--- src/rtl/ir_sequencer_if.sv ---
// Bus between the instruction sequencer and the register file, ALU and memory.
interface ir_sequencer_if;
  logic [15:0] MDIN;
  logic        MREADY;
  logic [15:0] IR;
  logic        WED;
  logic        WE7;
  logic        REA;
  logic        REA7;
  logic        REB;
  logic        RED2B;
  logic [2:0]  ALUOP;
  logic [15:0] K;
  logic        DSEL;
  logic        MREQ;
  logic        MWRITE;
  logic        HALTED;

  modport master (
    input  MDIN, MREADY,
    output IR, WED, WE7, REA, REA7, REB, RED2B, ALUOP, K, DSEL, MREQ, MWRITE, HALTED
  );

  modport slave (
    output MDIN, MREADY,
    input  IR, WED, WE7, REA, REA7, REB, RED2B, ALUOP, K, DSEL, MREQ, MWRITE, HALTED
  );
endinterface

--- src/rtl/ir_sequencer.sv ---
// Instruction register plus fetch/execute control sequencer for the 16-bit CPU.
// One instruction in flight at a time: PCINIT -> FETCH -> INCPC -> EXEC -> FETCH ...
module ir_sequencer #(
  parameter logic [15:0] RESET_PC = 16'h0000
) (
  input  logic          CLK,
  input  logic          RESET,
  ir_sequencer_if.master bus
);

  localparam logic [2:0] ST_PCINIT = 3'd0;
  localparam logic [2:0] ST_FETCH  = 3'd1;
  localparam logic [2:0] ST_INCPC  = 3'd2;
  localparam logic [2:0] ST_EXEC   = 3'd3;
  localparam logic [2:0] ST_HALT   = 3'd4;

  localparam logic [2:0] OP_ALU   = 3'd0;
  localparam logic [2:0] OP_LOAD  = 3'd1;
  localparam logic [2:0] OP_STORE = 3'd2;
  localparam logic [2:0] OP_JUMP  = 3'd3;
  localparam logic [2:0] OP_HALT  = 3'd7;

  localparam logic [2:0] ALU_PASSA = 3'd0;
  localparam logic [2:0] ALU_INC   = 3'd1;
  localparam logic [2:0] ALU_CONST = 3'd2;
  localparam logic [2:0] ALU_FUNC  = 3'd3;

  logic [2:0]  stateQ, stateD;
  logic [15:0] irQ, irD;
  logic [2:0]  opcode;

  logic wedD, we7D, reaD, rea7D, rebD, red2bD, dselD, mreqD, mwriteD, haltedD;
  logic [2:0] aluopD;

  assign opcode = irQ[15:13];

  // Next-state and IR load: IR only changes on a completed fetch.
  always_comb begin
    stateD = stateQ;
    irD    = irQ;
    case (stateQ)
      ST_PCINIT: stateD = ST_FETCH;
      ST_FETCH: begin
        if (bus.MREADY) begin
          irD    = bus.MDIN;
          stateD = ST_INCPC;
        end
      end
      ST_INCPC: stateD = ST_EXEC;
      ST_EXEC: begin
        case (opcode)
          OP_LOAD, OP_STORE: if (bus.MREADY) stateD = ST_FETCH;
          OP_HALT:           stateD = ST_HALT;
          default:           stateD = ST_FETCH;
        endcase
      end
      ST_HALT: stateD = ST_HALT;
      default: stateD = ST_PCINIT;
    endcase
  end

  // State and instruction registers, cleared asynchronously by RESET.
  always_ff @(posedge CLK or posedge RESET) begin
    if (RESET) begin
      stateQ <= ST_PCINIT;
      irQ    <= 16'h0000;
    end else begin
      stateQ <= stateD;
      irQ    <= irD;
    end
  end

  // Output decode from state and IR; the LOAD write enable alone follows MREADY so D is written on the completing edge.
  always_comb begin
    wedD    = 1'b0;
    we7D    = 1'b0;
    reaD    = 1'b0;
    rea7D   = 1'b0;
    rebD    = 1'b0;
    red2bD  = 1'b0;
    aluopD  = ALU_PASSA;
    dselD   = 1'b0;
    mreqD   = 1'b0;
    mwriteD = 1'b0;
    haltedD = 1'b0;
    case (stateQ)
      ST_PCINIT: begin
        aluopD = ALU_CONST;
        we7D   = 1'b1;
      end
      ST_FETCH: begin
        rea7D = 1'b1;
        mreqD = 1'b1;
      end
      ST_INCPC: begin
        rea7D  = 1'b1;
        aluopD = ALU_INC;
        we7D   = 1'b1;
      end
      ST_EXEC: begin
        case (opcode)
          OP_ALU: begin
            reaD   = 1'b1;
            rebD   = 1'b1;
            aluopD = ALU_FUNC;
            wedD   = 1'b1;
          end
          OP_LOAD: begin
            reaD  = 1'b1;
            mreqD = 1'b1;
            dselD = 1'b1;
            wedD  = bus.MREADY;
          end
          OP_STORE: begin
            reaD    = 1'b1;
            red2bD  = 1'b1;
            mreqD   = 1'b1;
            mwriteD = 1'b1;
          end
          OP_JUMP: begin
            reaD   = 1'b1;
            aluopD = ALU_PASSA;
            we7D   = 1'b1;
          end
          default: ;
        endcase
      end
      ST_HALT: haltedD = 1'b1;
      default: ;
    endcase
  end

  // Strobes and the memory request are forced low while RESET is held so an abandoned cycle leaves no write edge.
  always_comb begin
    bus.WED    = wedD    & ~RESET;
    bus.WE7    = we7D    & ~RESET;
    bus.REA    = reaD    & ~RESET;
    bus.REA7   = rea7D   & ~RESET;
    bus.REB    = rebD    & ~RESET;
    bus.RED2B  = red2bD  & ~RESET;
    bus.MREQ   = mreqD   & ~RESET;
    bus.MWRITE = mwriteD & ~RESET;
    bus.HALTED = haltedD & ~RESET;
    bus.DSEL   = dselD;
    bus.ALUOP  = aluopD;
    bus.IR     = irQ;
    bus.K      = RESET_PC;
  end

endmodule
--- src/flat_wrapper.sv ---
// flat-port wrapper written by rule: the top's interface ports become plain ports
module ir_sequencer_flat 
#(
  parameter logic [15:0] RESET_PC = 16'h0000
)
  (CLK, RESET, bus_MDIN, bus_MREADY, bus_IR, bus_WED, bus_WE7, bus_REA, bus_REA7, bus_REB, bus_RED2B, bus_ALUOP, bus_K, bus_DSEL, bus_MREQ, bus_MWRITE, bus_HALTED);
  ir_sequencer_if bus_i ();
  input  logic CLK;
  input  logic RESET;
  input wire logic [$bits(bus_i.MDIN)-1:0] bus_MDIN;
  input wire logic [$bits(bus_i.MREADY)-1:0] bus_MREADY;
  output wire logic [$bits(bus_i.IR)-1:0] bus_IR;
  output wire logic [$bits(bus_i.WED)-1:0] bus_WED;
  output wire logic [$bits(bus_i.WE7)-1:0] bus_WE7;
  output wire logic [$bits(bus_i.REA)-1:0] bus_REA;
  output wire logic [$bits(bus_i.REA7)-1:0] bus_REA7;
  output wire logic [$bits(bus_i.REB)-1:0] bus_REB;
  output wire logic [$bits(bus_i.RED2B)-1:0] bus_RED2B;
  output wire logic [$bits(bus_i.ALUOP)-1:0] bus_ALUOP;
  output wire logic [$bits(bus_i.K)-1:0] bus_K;
  output wire logic [$bits(bus_i.DSEL)-1:0] bus_DSEL;
  output wire logic [$bits(bus_i.MREQ)-1:0] bus_MREQ;
  output wire logic [$bits(bus_i.MWRITE)-1:0] bus_MWRITE;
  output wire logic [$bits(bus_i.HALTED)-1:0] bus_HALTED;
  assign bus_i.MDIN = bus_MDIN;
  assign bus_i.MREADY = bus_MREADY;
  assign bus_IR = bus_i.IR;
  assign bus_WED = bus_i.WED;
  assign bus_WE7 = bus_i.WE7;
  assign bus_REA = bus_i.REA;
  assign bus_REA7 = bus_i.REA7;
  assign bus_REB = bus_i.REB;
  assign bus_RED2B = bus_i.RED2B;
  assign bus_ALUOP = bus_i.ALUOP;
  assign bus_K = bus_i.K;
  assign bus_DSEL = bus_i.DSEL;
  assign bus_MREQ = bus_i.MREQ;
  assign bus_MWRITE = bus_i.MWRITE;
  assign bus_HALTED = bus_i.HALTED;
  ir_sequencer #(.RESET_PC(RESET_PC)) u_core (.CLK(CLK), .RESET(RESET), .bus(bus_i));
endmodule
--- config.mk ---
export PLATFORM = ihp-sg13g2
export DESIGN_NAME = ir_sequencer_flat
export DESIGN_NICKNAME = d
export VERILOG_FILES = /design/src/rtl/ir_sequencer_if.sv /design/src/rtl/ir_sequencer.sv /design/src/flat_wrapper.sv
export SDC_FILE = /design/constraint.sdc
export NUM_CORES = 1
export LEC_CHECK = 0
export ABC_AREA = 0
export BUFFER_PORTS_ARGS = -buffer_cell sg13g2_buf_2
export CAP_MARGIN = 20
export CORE_UTILIZATION = 40
export CTS_CLUSTER_DIAMETER = 100
export DETAILED_ROUTE_END_ITERATION = 8
export HOLD_SLACK_MARGIN = 0.02
export PLACE_DENSITY = 0.73
export SYNTH_ARGS = -nofsm -noshare
export SYNTH_HDL_FRONTEND = slang
export SYNTH_SLANG_ARGS = --single-unit
--- constraint.sdc ---
create_clock -name CLK -period 3.05 [get_ports CLK]
set_clock_uncertainty 0.1 [all_clocks]
set_input_delay 0.61 -clock CLK [delete_from_list [all_inputs] [get_ports CLK]]
set_output_delay 0.61 -clock CLK [all_outputs]
set_load 0.03 [all_outputs]
Yosys cells after proc, flatten, opt, wreduce, memory -nomap -nowiden
Index checks and enable logic that the tools add are counted.

Output and inout bits: 45. Logic and storage cells: 51. Input bits: 19. Bits in registers: 19.

Eq/ne operators: 10. Muxes and demuxes: 22. Bitwise gates (word level): 9. Reduce and logical (&&, ||, !) cells: 8.

Operator list (count): one-hot mux 3 bit (5 select lines) (1); 2-to-1 mux 1 bit (13); equality test 3 x 2 -> 1 bit, second input constant (4); one-hot mux 3 bit (3 select lines) (1); AND 1 bit (8); equality test 3 x 1 -> 1 bit, second input constant (2); equality test 3 bit, second input constant (2); zero test 3 bit (2); 2-to-1 mux 3 bit (2); one-hot mux 1 bit (2 select lines) (3); one-hot mux 3 bit (2 select lines) (1); OR reduction 2 bit (3); AND reduction 2 bit (2); OR reduction 4 bit (1); != test 3 bit, second input constant (1); 2-to-1 mux 2 bit (1); != test 2 bit, second input constant (1); NOT 1 bit (1).

Longest topological paths before layout
Gate-level depths: netlist (run 1).

Depth after elaboration: 5. Depth in mapped cells: 5. Depth with buffers taken out: 3.

Worst setup path before layout (run 1)
No wires, ideal clock.

Kind: input port to output port. Start: input RESET. End: output bus_RED2B. Arrival: 1.451 ns. Cell stages on the path: 4. Path slack: 0.889 ns. Buffers on the path: 1. Cells stage by stage: or2_1 > or3_1 > nor3_1 > buf_1.

Longest elaborated chain between the ends: 2.

RTL lines: from (decl) (line flat_wrapper.sv:9) `input logic RESET;`; NOT 1 bit; AND 1 bit; to (decl) (line flat_wrapper.sv:18) `output wire logic [$bits(bus_i.RED2B)-1:0] bus_RED2B;`.

Every way passes these cells.

Worst setup path in the final report (run 1)
Start: input RESET. End: output bus_WED.

Longest elaborated chain between the ends: 2.

RTL lines: NOT 1 bit (line ir_sequencer.sv:135) `bus.WED = wedD & ~RESET;`; AND 1 bit (line ir_sequencer.sv:135); to (decl) (line flat_wrapper.sv:13) `output wire logic [$bits(bus_i.WED)-1:0] bus_WED;`.

Every way passes these cells.

==> impl_metrics.csv, run 1 <==
group,metric,value,unit
logic_synthesis,ys.flop_type,"dfrbpq_1",
clock_tree,cts_tree,"built",
route,drc,0,
die,die_x,102,um
clock_tree,htreeDepth,2,
clock_tree,postCtsSetupBuffers,0,
setup_path,crit_cells,5,
grt,grt_max_degree,9,
clock_tree,ctsHoldBuffers,0,
grt,grt_usage,0.0548,
die,coreArea,4290,um2
logic_synthesis,netlist_top_cells_count,"buf_1 (19), dfrbpq_1 (19), mux2_1 (9)",
setup_path,cp.arrival,1270,ps
setup_path,cp_cell_sequence,"buf_2, or2_1, or3_1, nor3_1, buf_2",
logic_synthesis,ys_types,25,
sta,tightest_slew,230,ps
sta,period_share,0.650,
logic_synthesis,ys_warn_count,1,
die,nWellTaps,0,
final_layout,diodes,0,
final_layout,drive_gt1_frac,0.405,
flow_run,drv_cap,0,
route,drtAntennaViolNets,0,
logic_synthesis,yosysTopAreaCell,"dfrbpq_1",
setup_path,end_kind,"output pin",
clock_tree,cts_buffer_depth,2,
grt,antenna_found_initial,0,
logic_synthesis,syn_avg_cell_area,18.4,um2
placement,place_inst,147,
die,io_pins,64,
sta,maxSlewHeadroom,0.908,
final_layout,nets,173,
logic_synthesis,synthCells,98,
logic_synthesis,yosysSeqAreaShare,0.516,
grt,grt.overflow.total,0,
setup_path,cp_common_cell,"buf_2",
final_layout,final_cell_count_no_fill,153,
sta,min_period,1980,ps
outcome,status,"finished clean",
sta,drv_fanout,0,
grt,grt_pass1_vias,841,
logic_synthesis,synth_seq_cells,19,
route,wl,3970,um
placement,routabilityCongestion,0.546,
power,power_density,501,nW/um2
setup_path,critPathLaunchType,"primary input",
setup_path,reg2reg_depth,4,
final_layout,fillCellCount,253,
sta,fin_setup_tns,0,ps
final_layout,area_delta_synth_final,25.3,%
die,fp.dieH,102,um
route,avgRoutedWirePerCell,26.0,um
route,drt_first_pass_iters,4,
placement,place_hpwl,3340,um
route,vias,766,
min_path,whs_path_depth,1,
setup_path,worstPathMaxFanout,4,
die,die-area,10400,um2
logic_synthesis,synthTopCellsByArea,"dfrbpq_1 (52%), mux2_1 (9.0%), mux2_2 (7.7%)",
grt,grt_pass1_wl,6160,um
sta,rsz0062_at_grt,"false",
die,start_util,0.421,
placement,io_buffers,46,
route,vias_per_cell,5.01,
clock_tree,cts_resized,0,
logic_synthesis,synth_area,1810,um2
sta,hold_violations,0,
sta,max_freq,504,MHz
route,drt-initial-drc-count,46,
power,leakagePower,137,nW
setup_path,critPathSlowestCell,"or3_1",
setup_path,slowest_delay,180,ps
power,peakVddDrop,1.76,mV
clock_tree,numCtsBuffers,5,
logic_synthesis,synth_top_area_frac,0.516,
clock_tree,cts-root-buf,"buf_2",
setup_path,cp.required,2340,ps
die,rows,17,
setup_path,crit_family,"simple AND/OR/NAND/NOR gates",
clock_tree,insertion_delay,180,ps
min_path,hp-class,"flip-flop to flip-flop",
setup_path,critical_path_class,"primary input to output pin",
clock_tree,clk_pin_slew_worst_paths,50,ps
sta,drv_slew,0,
sta,setup_viol,0,
clock_tree,clock_sinks,19,
setup_path,worst-path-buf-inv,2,
## layout by cell type (no fill, tap or decap), types with 2 or more instances in the layout
cell type | Yosys | final
buf_2 | 0 | 51
dfrbpq_1 | 19 | 19
tielo | 1 | 17
mux2_1 | 9 | 9
buf_1 | 19 | 8
inv_1 | 6 | 7
mux2_2 | 7 | 7
nor2_1 | 5 | 5
o21ai_1 | 4 | 4
nand2b_1 | 4 | 4
a21oi_1 | 3 | 3
nor3_1 | 3 | 3
nor4_1 | 2 | 2
or3_1 | 2 | 2
or2_1 | 2 | 2
## logic make-up (layout without fill, tap and decap cells)
kind of cell / count (synthesis) / after routing / synth area share
muxes: 16 / 16 / 0.168
and+or+nand+nor: 27 / 27 / 0.149
DFF: 19 / 19 / 0.516
buffers and inverters: 27 / 66 / 0.121
AOI/OAI and AO/OA: 7 / 7 / 0.0352
xor gates and xnor gates: 1 / 1 / 0.00804
other: 1 / 17 / 0.00402
## metrics by stage
stage | cell area, um2 | util | total power [mW] | hold slack, ps | setup WS (ps)
after floorplan | 1920 | - | 0.913 | 277 | 889
after global placement | 2210 | 0.516 | 1.05 | 209 | 1130
after detailed placement | 2210 | 0.516 | 1.06 | 211 | 1070
after CTS | 2260 | 0.528 | 1.14 | 226 | 1070
after global routing | 2260 | 0.528 | 1.19 | 232 | 1030
final | 2260 | 0.528 | 1.13 | 222 | 1070
## per-layer routing
metal | GRT usage | vias up | routed length (um)
Metal5 | 0 | - | 0
Metal4 | 0 | 0 | 22
Metal3 | 0.0798 | 4 | 1580
Metal2 | 0.149 | 344 | 2370
Metal1 | - | 418 | -
## final timing paths
| check | start | to | slack (ps) |
|---|---|---|---|
| max | RESET | bus_WED | 1070 |
| min in group asynchronous | RESET | u_core.stateQ[2] | 630 |
| min | u_core.bus.IR[3] | u_core.bus.IR[3] | 220 |
| max in group asynchronous | RESET | u_core.bus.IR[14] | 1930 |
| max reg2reg | u_core.stateQ[0] | u_core.bus.IR[13] | 1920 |
| min reg2reg | u_core.bus.IR[3] | u_core.bus.IR[3] | 220 |
## report_power, final
part / internal [mW] / switching, mW / total, mW
Clock: 0.0335 / 0.0507 / 0.0844
Combinational: 0.215 / 0.292 / 0.507
Sequential: 0.499 / 0.0441 / 0.543
## flip-flops by register name, summed over array words and instances, names as in the netlist
| name | count |
|---|---|
| u_core.stateQ | 3 |
| u_core.bus.IR | 16 |
## area by class of cell
type | instances | area, um2 | share of cell area
repair buffers | 54 | 475 | 0.210
tie cells | 17 | 123 | 0.0545
clock inverters | 1 | 5.44 | 0.00241
multi-input cells | 51 | 650 | 0.287
clock buffers | 5 | 45.4 | 0.0200
inverters | 6 | 32.7 | 0.0144
flip-flops and latches | 19 | 931 | 0.411
(Power assumes the default switching activity.)
==> run 2, diff against run 1 <==
--- a/config.mk
+++ b/config.mk
@@ -12,7 +12,7 @@
 export CTS_CLUSTER_DIAMETER = 100
 export DETAILED_ROUTE_END_ITERATION = 8
 export HOLD_SLACK_MARGIN = 0.02
-export PLACE_DENSITY = 0.73
+export PLACE_DENSITY = 0.76
 export SYNTH_ARGS = -nofsm -noshare
 export SYNTH_HDL_FRONTEND = slang
 export SYNTH_SLANG_ARGS = --single-unit
==> constraint.sdc (replaced) <==
create_clock -name CLK -period 1.8 [get_ports CLK]
set_clock_uncertainty 0.1 [all_clocks]
set_input_delay 0.36 -clock CLK [delete_from_list [all_inputs] [get_ports CLK]]
set_output_delay 0.36 -clock CLK [all_outputs]
set_load 0.03 [all_outputs]
==> run 2 against run 1 <==
Against the previous run:
- register-to-register slack lost 1300 ps
- die area is the same
- first-iteration DRC count is the same
- combinational power grew 68%
- worst hold slack gained 1.3 ps
==> impl_metrics.csv, run 2 (synthesis gave the netlist of run 1 again) <==
group,metric,value,unit
die,die-area,10400,um2
setup_path,timing.rr.start,"u_core.stateQ[1]",
clock_tree,postCtsSetupBuffers,0,
clock_tree,clock_sinks,19,
grt,grt_max_degree,9,
die,io_pins,64,
sta,maxSlewHeadroom,0.908,
setup_path,critPathLaunchType,"flip-flop",
route,vias,782,
power,comb_power_share,0.444,
final_layout,drive_gt1_frac,0.405,
placement,io_buffers,46,
setup_path,cp.required,1340,ps
die,fp.dieH,102,um
power,leakagePower,139,nW
power,clkPwrFrac,0.074,
power,power_density,851,nW/um2
clock_tree,cts_tree,"built",
power,power,1.93,mW
grt,grt_pass1_wl,6000,um
clock_tree,cts_resized,0,
clock_tree,insertion_delay,180,ps
min_path,whs_path_depth,1,
clock_tree,cts_buffer_depth,2,
final_layout,nets,173,
setup_path,slowest_delay,270,ps
route,wl,3900,um
setup_path,end_kind,"output pin",
die,rows,17,
clock_tree,ctsHoldBuffers,0,
die,coreArea,4290,um2
final_layout,final_cell_mix,"buf_2 (51), dfrbpq_1 (19), tielo (17), mux2_1 (9), buf_1 (8)",
grt,grt.overflow.total,0,
final_layout,diodes,0,
outcome,status,"finished clean",
die,die_x,102,um
final_layout,final_cell_count_no_fill,153,
placement,place_hpwl,3320,um
sta,hold_ws,223,ps
final_layout,largest_register_ffs,16,
route,drtAntennaViolNets,0,
sta,setup_viol,0,
power,power_switching_share,0.343,
setup_path,reg2reg_depth,4,
route,drc,0,
route,drt_first_pass_iters,4,
route,vias_per_cell,5.11,
clock_tree,cts-root-buf,"buf_2",
grt,grt_pass1_vias,849,
route,drt-initial-drc-count,46,
power,switching_power,0.660,mW
setup_path,worstPathMaxFanout,8,
min_path,hold_path.startpoint,"u_core.bus.IR[3]",
min_path,hp-class,"flip-flop to flip-flop",
sta,hold_violations,0,
setup_path,critPathSlowestCell,"dfrbpq_1",
sta,tightest_slew,232,ps
die,nWellTaps,0,
flow_run,drv_cap,0,
clock_tree,clk_pin_slew_worst_paths,60,ps
setup_path,cp_cell_sequence,"nand2_1, or3_1, nor3_1, buf_2",
setup_path,worstSetupStartpoint,"u_core.stateQ[0]",
grt,antenna_found_initial,0,
clock_tree,htreeDepth,2,
final_layout,fillCellCount,251,
clock_tree,numCtsBuffers,5,
sta,min_period,1560,ps
die,start_util,0.421,
setup_path,cp.arrival,1100,ps
power,internal_power,1.27,mW
sta,period_share,0.868,
power,peakVddDrop,6.83,mV
final_layout,area_delta_synth_final,25.3,%
route,avgRoutedWirePerCell,25.5,um
grt,grt_usage,0.0530,
placement,routabilityCongestion,0.549,
sta,drv_slew,0,
sta,max_freq,640,MHz
sta,rsz0062_at_grt,"false",
sta,fin_setup_tns,0,ps
final_layout,final_common_cell,"buf_2",
sta,drv_fanout,0,
setup_path,critical_path_class,"flip-flop to output pin",
placement,place_inst,147,
power,pwr-share-seq,0.482,
run 2: cell counts in the layout (fill, tap and decap cells not counted):
No cell type changed its count.
run 2: power groups by stage:
| stage | combinational, mW | clock, mW | sequential (mW) |
|---|---|---|---|
| floorplan | 0.450 | 0 | 1.10 |
| global placement | 0.847 | 0 | 0.932 |
| detailed placement | 0.861 | 0 | 0.937 |
| CTS | 0.863 | 0.147 | 0.931 |
| global route | 0.915 | 0.168 | 0.948 |
| finish | 0.854 | 0.143 | 0.928 |
run 2: stage by stage:
stage / setup WS (ps) / util / instance area [um2]
after floorplan: 139 / - / 1920
after global placement: 375 / 0.516 / 2210
after detailed placement: 351 / 0.516 / 2210
after CTS: 220 / 0.528 / 2260
after global routing: 104 / 0.528 / 2260
final: 237 / 0.528 / 2260
run 2: critical path: cells and delay by family, from the launching register on:
kind	cells	cell delay, ps
simple gates	3	490
buf+inv	1	160
flops	1	270
run 2: layout make-up:
cell class                      instances  area, um2  share of cell area
Sequential cell                        19        931               0.411
Multi-Input combinational cell         51        650               0.287
Timing Repair Buffer                   54        475               0.210
Tie cell                               17        123              0.0545
Clock buffer                            5       45.4              0.0200
Inverter                                6       32.7              0.0144
Clock inverter                          1       5.44             0.00241
run 2: layer usage:
| layer | track usage | wire, um | vias up |
|---|---|---|---|
| Metal4 | 0 | 58 | 0 |
| Metal5 | 0 | 0 | - |
| Metal2 | 0.138 | 2110 | 356 |
| Metal3 | 0.0815 | 1730 | 6 |
| Metal1 | - | - | 420 |
run 2: final timing paths:
kind / endpoint / slack, ps
max: bus_RED2B / 240
max in group asynchronous: u_core.bus.IR[12] / 890
min in group asynchronous: u_core.stateQ[1] / 410
max reg2reg: u_core.bus.IR[7] / 620
min: u_core.bus.IR[3] / 220
min reg2reg: u_core.bus.IR[3] / 220
==> run 3, diff against run 2 <==
--- a/config.mk
+++ b/config.mk
@@ -8,11 +8,10 @@
 export ABC_AREA = 0
 export BUFFER_PORTS_ARGS = -buffer_cell sg13g2_buf_2
 export CAP_MARGIN = 20
-export CORE_UTILIZATION = 40
-export CTS_CLUSTER_DIAMETER = 100
+export CORE_UTILIZATION = 41
 export DETAILED_ROUTE_END_ITERATION = 8
-export HOLD_SLACK_MARGIN = 0.02
-export PLACE_DENSITY = 0.76
+export HOLD_SLACK_MARGIN = 0.1
+export PLACE_DENSITY = 0.77
 export SYNTH_ARGS = -nofsm -noshare
 export SYNTH_HDL_FRONTEND = slang
 export SYNTH_SLANG_ARGS = --single-unit
==> run 3 against run 2 <==
Against the previous run:
- sequential power about the same
- largest power group unchanged
- largest cell class unchanged
- register-to-register slack about the same
- total power down 0.16%
- critical endpoint is now bus_MWRITE
==> impl_metrics.csv, run 3 (synthesis gave the netlist of run 1 again) <==
group,metric,value,unit
power,switching_power,0.656,mW
grt,grt_pass1_vias,871,
clock_tree,cts_tree,"built",
route,drt-initial-drc-count,22,
final_layout,final_common_cell,"buf_2",
placement,pre_cts_slack,319,ps
grt,grt_usage,0.0553,
clock_tree,insertion_delay,180,ps
clock_tree,cts_buffer_depth,2,
final_layout,fillCellCount,250,
setup_path,end_kind,"output pin",
sta,rsz0062_at_grt,"false",
sta,drv_fanout,0,
sta,setup_viol,0,
clock_tree,postCtsSetupBuffers,0,
setup_path,cp-endpoint,"bus_MWRITE",
die,io_pins,64,
power,power,1.92,mW
sta,max_freq,625,MHz
setup_path,timing.rr.start,"u_core.stateQ[0]",
sta,maxSlewHeadroom,0.911,
route,drt_first_pass_iters,4,
grt,antenna_found_initial,0,
sta,hold_violations,0,
die,die_x,101,um
clock_tree,clock_sinks,19,
setup_path,r2r_end,"u_core.bus.IR[11]",
setup_path,reg2reg_depth,4,
route,vias_per_cell,5.12,
die,die-area,10300,um2
setup_path,cp.required,1340,ps
sta,fin_setup_tns,0,ps
clock_tree,cts_resized,0,
route,drc,0,
setup_path,cp.arrival,1140,ps
power,internal_power,1.27,mW
die,fp.dieH,101,um
placement,place_hpwl,3310,um
clock_tree,htreeDepth,2,
power,power_switching_share,0.341,
sta,tightest_slew,224,ps
min_path,hp-class,"flip-flop to flip-flop",
final_layout,final_cell_mix,"buf_2 (51), dfrbpq_1 (19), tielo (17), mux2_1 (9), buf_1 (8)",
final_layout,final-seq-area,931,um2
setup_path,critPathLaunchType,"flip-flop",
setup_path,r2r_slack,630,ps
sta,drv_slew,0,
final_layout,area_delta_synth_final,25.3,%
sta,min_period,1600,ps
die,rows,17,
clock_tree,ctsHoldBuffers,0,
final_layout,largest_register_ffs,16,
final_layout,diodes,0,
clock_tree,cts-root-buf,"buf_2",
route,vias,784,
power,comb_power_share,0.443,
min_path,hold_path.startpoint,"u_core.bus.IR[2]",
clock_tree,numCtsBuffers,5,
grt,grt_max_degree,9,
die,nWellTaps,0,
route,drtAntennaViolNets,0,
setup_path,worstPathMaxFanout,8,
power,power_density,850,nW/um2
setup_path,worstSetupStartpoint,"u_core.stateQ[0]",
grt,grt.overflow.total,0,
placement,routabilityCongestion,0.544,
power,peakVddDrop,6.09,mV
final_layout,drive_gt1_frac,0.405,
power,pwr-share-seq,0.484,
outcome,status,"finished clean",
power,leakagePower,134,nW
route,avgRoutedWirePerCell,25.5,um
clock_tree,clk_pin_slew_worst_paths,60,ps
setup_path,critical_path_class,"flip-flop to output pin",
final_layout,nets,173,
sta,setup_slack,200,ps
die,coreArea,4230,um2
route,wl,3900,um
flow_run,drv_cap,0,
placement,io_buffers,46,
power,clkPwrFrac,0.073,
sta,period_share,0.889,
die,start_util,0.427,
final_layout,multiInputGateArea,650,um2
grt,grt_pass1_wl,6180,um
[run 3: how the worst min path moves through the flow]
stage / endpoint / depth (start not counted)
after floorplan: u_core.stateQ[0] / 3
after global placement: u_core.bus.IR[0] / 1
after detailed placement: u_core.bus.IR[2] / 1
after CTS: u_core.bus.IR[4] / 1
after global routing: u_core.bus.IR[0] / 1
final: u_core.bus.IR[2] / 1
[run 3: critical path: stages, from the launching register on]
cell and delay, ps:
dfrbpq_1 280, nand2_1 160, or3_1 210, nor3_1 140, buf_2 160
[run 3: metal layers]
layer / GRT usage / wire [um] / part of all wire
Metal4: 0 / 9 / 0.0023
Metal2: 0.140 / 2120 / 0.54
Metal3: 0.0884 / 1770 / 0.45
Metal5: 0 / 0 / 0
[run 3: final cells by class]
cell class | count | area share
flip-flops and latches | 19 | 0.411
multi-input cells | 51 | 0.287
repair buffers | 54 | 0.210
tie cells | 17 | 0.0545
clock buffers | 5 | 0.0200
inverters | 6 | 0.0144
clock inverters | 1 | 0.00241
[run 3: power groups by stage]
stage	registers (mW)	logic (mW)	clock network [mW]
after global routing	0.950	0.921	0.161
after detailed placement	0.941	0.858	0
after global placement	0.934	0.843	0
after CTS	0.934	0.860	0.148
after floorplan	1.10	0.450	0
final	0.931	0.851	0.140
[run 3: metrics by stage]
stage	cells	cell area, um2	util	hold WS (ps)
2_1_floorplan	114	1920	-	277
3_3_place_gp	147	2210	0.523	208
3_5_place_dp	147	2210	0.523	210
4_1_cts	153	2260	0.535	229
5_1_grt	153	2260	0.535	237
6_report	153	2260	0.535	225
